===== src/rtl/stream_downsizer_pkg.sv =====
// stream_downsizer_pkg: shared stream widths and the downsizer FSM state type
package stream_downsizer_pkg;
  localparam int STREAM_DATA_W = 32;
  localparam int STREAM_LAST_BIT = 32;
  localparam int BYTE_W = 8;
  typedef enum logic {EMPTY = 1'b0, SERIAL = 1'b1} state_e;
endpackage


===== src/rtl/stream_downsizer_if.sv =====
// stream_downsizer_if: valid/ready stream carrying {last, payload}
interface stream_downsizer_if #(parameter int W = 33) ();
  logic d_valid;
  logic [W-1:0] data;
  logic d_ready;
  modport master (output d_valid, data, input d_ready);
  modport slave (input d_valid, data, output d_ready);
endinterface


===== src/rtl/stream_downsizer.sv =====
// stream_downsizer: serializes each wide input word into LSB-first narrow beats
module stream_downsizer
  import stream_downsizer_pkg::*;
#(
  parameter int IN_W = STREAM_DATA_W,
  parameter int OUT_W = BYTE_W
) (
  input logic clk,
  input logic rst,
  stream_downsizer_if.slave upstr,
  stream_downsizer_if.master downstr
);
  localparam int RATIO = IN_W / OUT_W;
  localparam int IDX_W = (RATIO > 1) ? $clog2(RATIO) : 1;
  if (IN_W % OUT_W != 0 || RATIO < 2) begin : g_bad_ratio
    $error("stream_downsizer: IN_W must be a multiple of OUT_W with ratio >= 2");
  end
  state_e state_q, state_d;
  logic [IN_W-1:0] word_q, word_d;
  logic last_q, last_d;
  logic [IDX_W-1:0] idx_q, idx_d;
  logic final_beat, in_fire, out_fire;
  assign final_beat = idx_q == IDX_W'(RATIO - 1);
  // Ready looks through to the consumer so a new word lands on the final beat's edge.
  assign upstr.d_ready = !rst && (state_q == EMPTY || (downstr.d_ready && final_beat));
  assign downstr.d_valid = !rst && state_q == SERIAL;
  assign downstr.data = {last_q && final_beat, word_q[idx_q*OUT_W +: OUT_W]};
  assign in_fire = upstr.d_valid && upstr.d_ready;
  assign out_fire = downstr.d_valid && downstr.d_ready;
  always_comb begin
    state_d = in_fire ? SERIAL : (out_fire && final_beat) ? EMPTY : state_q;
    word_d = in_fire ? upstr.data[IN_W-1:0] : word_q;
    last_d = in_fire ? upstr.data[IN_W] : last_q;
    idx_d = (in_fire || (out_fire && final_beat)) ? '0 : out_fire ? idx_q + 1'b1 : idx_q;
  end
  always_ff @(posedge clk) begin
    if (rst) begin
      state_q <= EMPTY;
      word_q <= '0;
      last_q <= 1'b0;
      idx_q <= '0;
    end else begin
      state_q <= state_d;
      word_q <= word_d;
      last_q <= last_d;
      idx_q <= idx_d;
    end
  end
endmodule


===== src/flat_wrapper.sv =====
// flat-port wrapper written by rule: the top's interface ports become plain ports
module stream_downsizer_flat import stream_downsizer_pkg::*;
#(
  parameter int IN_W = STREAM_DATA_W,
  parameter int OUT_W = BYTE_W
)
  (clk, rst, upstr_d_valid, upstr_data, upstr_d_ready, downstr_d_valid, downstr_data, downstr_d_ready);
  stream_downsizer_if #(.W(33)) upstr_i ();
  stream_downsizer_if #(.W(9)) downstr_i ();
  input logic clk;
  input logic rst;
  input wire logic [$bits(upstr_i.d_valid)-1:0] upstr_d_valid;
  input wire logic [$bits(upstr_i.data)-1:0] upstr_data;
  output wire logic [$bits(upstr_i.d_ready)-1:0] upstr_d_ready;
  output wire logic [$bits(downstr_i.d_valid)-1:0] downstr_d_valid;
  output wire logic [$bits(downstr_i.data)-1:0] downstr_data;
  input wire logic [$bits(downstr_i.d_ready)-1:0] downstr_d_ready;
  assign upstr_i.d_valid = upstr_d_valid;
  assign upstr_i.data = upstr_data;
  assign upstr_d_ready = upstr_i.d_ready;
  assign downstr_d_valid = downstr_i.d_valid;
  assign downstr_data = downstr_i.data;
  assign downstr_i.d_ready = downstr_d_ready;
  stream_downsizer #(.IN_W(IN_W), .OUT_W(OUT_W)) u_core (.clk(clk), .rst(rst), .upstr(upstr_i), .downstr(downstr_i));
endmodule

===== config.mk =====
export PLATFORM = ihp-sg13g2
export DESIGN_NAME = stream_downsizer_flat
export DESIGN_NICKNAME = d
export VERILOG_FILES = /design/src/rtl/stream_downsizer_pkg.sv /design/src/rtl/stream_downsizer_if.sv /design/src/rtl/stream_downsizer.sv /design/src/flat_wrapper.sv
export SDC_FILE = /design/constraint.sdc
export NUM_CORES = 1
export LEC_CHECK = 0
export BUFFER_PORTS_ARGS = -buffer_cell sg13g2_buf_2
export CORE_ASPECT_RATIO = 1.1
export CORE_MARGIN = 20
export CORE_UTILIZATION = 50
export CTS_CLUSTER_DIAMETER = 200
export CTS_CLUSTER_SIZE = 8
export DETAILED_ROUTE_END_ITERATION = 8
export GPL_ROUTABILITY_DRIVEN = 0
export PLACE_DENSITY = 0.75
export REMOVE_ABC_BUFFERS = 1
export SKIP_LAST_GASP = 1
export SLEW_MARGIN = 20
export SYNTH_ARGS = -nofsm -noshare
export SYNTH_HDL_FRONTEND = slang
export SYNTH_SLANG_ARGS = --single-unit

===== constraint.sdc =====
create_clock -name clk -period 1.1 [get_ports clk]
set_input_delay 0.22 -clock clk [delete_from_list [all_inputs] [get_ports clk]]
set_output_delay 0.22 -clock clk [all_outputs]
set_load 0.01 [all_outputs]

==> reports/qor.txt, run 1 <==
Initial Util: 53.9%
H-tree level count: 3
synthesized cell area: 0.00362 mm^2
Syn Inst Count: 183
VDD IR max: 0.00549 V
vias in the first global route: 1748
Final ANT Viol Nets: 0
TritonCTS clock tree: done
actual slew at the worst max-slew pin: 0.154 ns
Hold Vio Cnt, Final: 0
fin util: 69.6%
commonest cells after routing, fill and taps aside: buf_2, a21oi_1, tiehi
Setup Crit Path Kind: reg2out
max-fanout violation count: 0
outcome: complete, but fails checks
Seq cells post-synth: 36
failing checks: setup timing
clk root buf: buf_4
clock-pin transition on the worst setup and hold timing paths: 0.04 ns
Final setup viols: 8
vias per cell: 5.35
Final Cycle Share: 103%
CTS hold repair buffers: 0
initial antenna violation count: 0
cell area after layout: 0.00467 mm^2
Top Family by Delay on Critical Path: flip-flops
minimum clock period after layout: 1.13 ns
DR DRC count: 0
CP max FO: 7
Die Span Y: 129 um
placeable core area: 0.00671 mm^2
HPWL after DPL: 5670 um
Tap Cells: 0
area grow syn2layout: 29.2%
first-pass GRT wire length: 11100 um
Die Wd: 121 um
critical path's most frequent cell: buf_2
share of cells above drive strength 1: 23.1%
WP buf/inv: 2
PortBufs: 47
CTS Sinks: 36
fillers: 332
die area: 0.0156 mm^2
Layout Nets: 338
Crit path largest cell delay: 0.25 ns
Setup Skew: 0.00308 ns
IO Pins: 48
Startpoint Class: flip-flop
via count: 1621
crit end category: output pin
Tot GR Track Use: 6.62%
RSZ-0062 raised after global routing: true
Lkg Pwr: 0.151 uW
GR Overflow Total: 0
Power Density: 603 mW/mm^2
Synth Warn #: 1
worst-skew pair later-pin latency: 0.23 ns
largest net degree at the start of global routing: 9
Bufs on Longest Clock Path: 2
Final Max Slew Viols: 0
Critical Path, Cell by Cell: buf_2, mux4_1, buf_2
Critical Path AT: 0.91 ns
Fmax: 886 MHz
worst path required time: 0.88 ns
slowest CP cell: dfrbpq_2
relative slew slack: 93.9%
placed inst area: 0.00442 mm^2
TritonRoute pass-1 iters: 4
worst hold path class: in2reg
synth unique cells: 19
final setup margin: -0.0292 ns
register area share after synthesis: 48.8%
diode count: 0
routed wire length: 7090 um
commonest non-fill, non-tap cell in the layout: buf_2
CTS Buf Count: 9
max cap viols: 0
drt wl/cell: 23.4 um
num rows: 22
Mapped Avg Cell Area: 19.8 um^2
first-iteration detailed-routing DRC count: 77
where the power goes:
part	internal, uW	total (uW)	switching, uW
Combinational	174	308	134
Clock	310	622	312
Sequential	1860	1880	26.4
metrics by stage:
stage               hold WS, ns  std cells  setup slack, ns  setup TNS [ns]  total power, uW
floorplan                 0.273        197           -0.624          -19.04             2050
global placement          0.298        284           0.0716               0             2190
detailed placement        0.301        284           0.0469               0             2200
CTS                       0.210        299          -0.0232          -0.103             2830
global route              0.210        303          -0.0728          -0.529             2910
finish                    0.219        303          -0.0292          -0.115             2820
area by class of cell:
type                    count  area [um^2]  share of cell area [%]
flip-flops and latches     36         1770                    37.8
multi-input cells         124         1620                    34.7
repair buffers             93          864                    18.5
tie cells                  36          261                    5.59
clock buffers               9          131                    2.80
clock inverters             4         21.8                   0.466
inverters                   1         5.44                   0.117
tightest hold or removal path, stage by stage:
cell and delay, ns:
buf_2 0.06, nand3b_1 0.04, a21oi_1 0.03, a21o_1 0.07
flip-flops by register name (all words and copies together), names as in the netlist:
name	flops
u_core.state_q	1
u_core.word_q	32
u_core.last_q	1
u_core.idx_q	2
cell families (layout without fill, tap and decap cells):
| group | count (synthesis) | count (layout) | synth area share, % |
|---|---|---|---|
| muxes | 8 | 8 | 8.43 |
| DFF | 36 | 36 | 48.8 |
| other | 1 | 36 | 0.201 |
| xor gates and xnor gates | 1 | 1 | 0.401 |
| buffers and inverters | 22 | 107 | 6.22 |
| and+or+nand+nor | 45 | 45 | 15.1 |
| AOI/OAI and AO/OA | 70 | 70 | 20.9 |
per-layer routing:
metal	track usage [%]	wire, um	vias up
Metal1	-	-	913
Metal2	18.4	4160	685
Metal3	9.24	2840	23
Metal4	0	85	0
Metal5	0	0	-
final timing paths:
path / startpoint / endpoint / slack [ns] / cells after the start
setup / recovery: u_core.idx_q[0]$_SDFFE_PP0P_ / downstr_data[3] / -0.03 / 3
hold / removal: upstr_data[16] / u_core.word_q[16]$_SDFFE_PP0P_ / 0.22 / 4
setup reg to reg: u_core.idx_q[0]$_SDFFE_PP0P_ / u_core.word_q[2]$_SDFFE_PP0P_ / 0.09 / 6
hold reg to reg: u_core.word_q[3]$_SDFFE_PP0P_ / u_core.word_q[3]$_SDFFE_PP0P_ / 0.31 / 1
synthesized netlist by cell type (all sizes together):
master / count / area, um^2
dfrbpq: 36 / 1760
xor2: 1 / 14.5
a22oi: 1 / 10.8
mux4: 8 / 305
tiehi: 1 / 7.26
buf: 21 / 220
nor2b: 3 / 27.2
nand3: 2 / 18.1
inv: 1 / 5.44
and3: 1 / 12.7
nor2: 2 / 14.5
and4: 1 / 14.5
or2: 1 / 9.07
nor3: 1 / 16.3
a21o: 33 / 419
nand3b: 34 / 432
a21oi: 36 / 327
what timing repair did:
item,in CTS,in global routing
pin swaps,0,1
endpoints found under the setup margin,10,9
resized for setup,9,2
setup buffers,2,4
Note: power is estimated with default switching activity, not from simulation.
==> inputs of run 2 (changes only) <==
- SETUP_SLACK_MARGIN: not set -> 0.05
==> reports/qor.txt, run 2 (synthesis gave the netlist of run 1 again) <==
fillers: 331
Crit path largest cell delay: 0.25 ns
Fmax: 887 MHz
clock-pin transition on the worst setup and hold timing paths: 0.04 ns
Tap Cells: 0
minimum clock period after layout: 1.13 ns
Logic pwr share: 11.0%
Biggest register: u_core.word_q
DR DRC count: 0
worst hold path class: in2reg
Final setup viols: 8
GR Overflow Total: 0
top flop regs: u_core.word_q x32, u_core.idx_q x2
slowest CP cell: dfrbpq_2
worst setup path endpoint: downstr_data[3]
max cap viols: 0
fin util: 69.8%
Initial Util: 53.9%
actual slew at the worst max-slew pin: 0.154 ns
routed wire length: 7090 um
Hold Vio Cnt, Final: 0
Die Wd: 121 um
vias in the first global route: 1748
net switching power figure: 472 uW
RSZ-0062 raised after global routing: true
Setup Skew: 0.00305 ns
Die Span Y: 129 um
VDD IR max: 0.00549 V
placeable core area: 0.00671 mm^2
PortBufs: 47
via count: 1631
Layout Nets: 338
failing checks: setup timing
share of cells above drive strength 1: 23.4%
clock share of power: 22.1%
internal reg-to-reg setup slack: 0.09 ns
area grow syn2layout: 29.5%
final setup margin: -0.0269 ns
Setup Crit Path Kind: reg2out
Power Density: 602 mW/mm^2
TritonCTS clock tree: done
part of the power in registers: 66.9%
Final ANT Viol Nets: 0
commonest cells after routing, fill and taps aside: buf_2, a21oi_1, tiehi
CTS Sinks: 36
Final Max Slew Viols: 0
Final Cycle Share: 102%
relative slew slack: 93.8%
Bufs on Longest Clock Path: 2
Startpoint Class: flip-flop
drt wl/cell: 23.4 um
die area: 0.0156 mm^2
IO Pins: 48
Int Pwr: 2350 uW
worst-skew pair later-pin latency: 0.23 ns
H-tree level count: 3
first-iteration detailed-routing DRC count: 58
commonest non-fill, non-tap cell in the layout: buf_2
Lkg Pwr: 0.151 uW
diode count: 0
vias per cell: 5.38
clk root buf: buf_4
outcome: complete, but fails checks
Tot GR Track Use: 6.60%
first-pass GRT wire length: 11000 um
CTS Buf Count: 9
worst setup path start: u_core.idx_q[0]$_SDFFE_PP0P_
CTS hold repair buffers: 0
HPWL after DPL: 5670 um
largest net degree at the start of global routing: 9
Critical Path, Cell by Cell: buf_2, mux4_1, buf_2
critical path's most frequent cell: buf_2
switching share of power: 16.8%
worst path required time: 0.88 ns
TritonRoute pass-1 iters: 4
setup TNS: -0.101 ns
num rows: 22
initial antenna violation count: 0
RR Endpoint: u_core.word_q[26]$_SDFFE_PP0P_
max-fanout violation count: 0
Critical Path AT: 0.91 ns
crit end category: output pin
FF-to-FF Start: u_core.idx_q[0]$_SDFFE_PP0P_
reg2reg path depth: 6
max reg flops: 32
CP max FO: 7
## run 2: cell types whose count changed in the layout (fill, tap and decap cells not counted)
cell / previous run / this run
buf_8: 5 / 6
dfrbpq_1: 34 / 33
buf_4: 11 / 10
dfrbpq_2: 2 / 3
## run 2: worst max-delay path: cells and delay by family (launching register included)
kind	cells	cell delay [ns]
buf+inv	2	0.20
flops	1	0.25
mux	1	0.22
## run 2: what timing repair did
action | CTS | global route
pin swaps | 0 | 1
setup buffers | 2 | 4
resized for setup | 10 | 3
setup endpoints to repair | 11 | 11
## run 2: power by group through the flow
stage | sequential, uW | combinational, uW | clock [uW]
2_1_floorplan | 1910 | 138 | 0
3_3_place_gp | 1900 | 288 | 0
3_5_place_dp | 1900 | 295 | 0
4_1_cts | 1880 | 305 | 640
5_1_grt | 1890 | 337 | 685
6_report | 1890 | 311 | 621
## run 2: worst min path at each step
stage,start,endpoint,slack (ns),depth (start not counted)
2_1_floorplan,rst,u_core.idx_q[1]$_SDFFE_PP0P_,0.27,1
3_3_place_gp,u_core.word_q[15]$_SDFFE_PP0P_,u_core.word_q[15]$_SDFFE_PP0P_,0.30,1
3_5_place_dp,u_core.word_q[3]$_SDFFE_PP0P_,u_core.word_q[3]$_SDFFE_PP0P_,0.30,1
4_1_cts,upstr_data[13],u_core.word_q[13]$_SDFFE_PP0P_,0.21,4
5_1_grt,upstr_data[10],u_core.word_q[10]$_SDFFE_PP0P_,0.21,4
6_report,upstr_data[16],u_core.word_q[16]$_SDFFE_PP0P_,0.22,4
## run 2: per-layer routing
metal   track usage, %  routed length (um)  vias up
Metal1               -                   -      911
Metal2            18.2                4160      699
Metal3            9.31                2850       21
Metal4               0                  73        0
Metal5               0                   0        -
## run 2: final cells by class
| class | count | area, um^2 | area share (%) |
|---|---|---|---|
| flip-flops and latches | 36 | 1770 | 37.8 |
| multi-input cells | 124 | 1620 | 34.6 |
| repair buffers | 93 | 873 | 18.6 |
| tie cells | 36 | 261 | 5.58 |
| clock buffers | 9 | 131 | 2.79 |
| clock inverters | 4 | 21.8 | 0.465 |
| inverters | 1 | 5.44 | 0.116 |
## run 2: metrics by stage
step | hold WS [ns] | std cells | instance area (um^2) | setup WS (ns) | total power (uW)
4_1_cts | 0.210 | 299 | 4630 | -0.0232 | 2830
5_1_grt | 0.210 | 303 | 4680 | -0.0728 | 2910
2_1_floorplan | 0.273 | 197 | 3650 | -0.624 | 2050
3_5_place_dp | 0.301 | 284 | 4420 | 0.0469 | 2200
6_report | 0.219 | 303 | 4680 | -0.0269 | 2820
3_3_place_gp | 0.298 | 284 | 4420 | 0.0716 | 2190
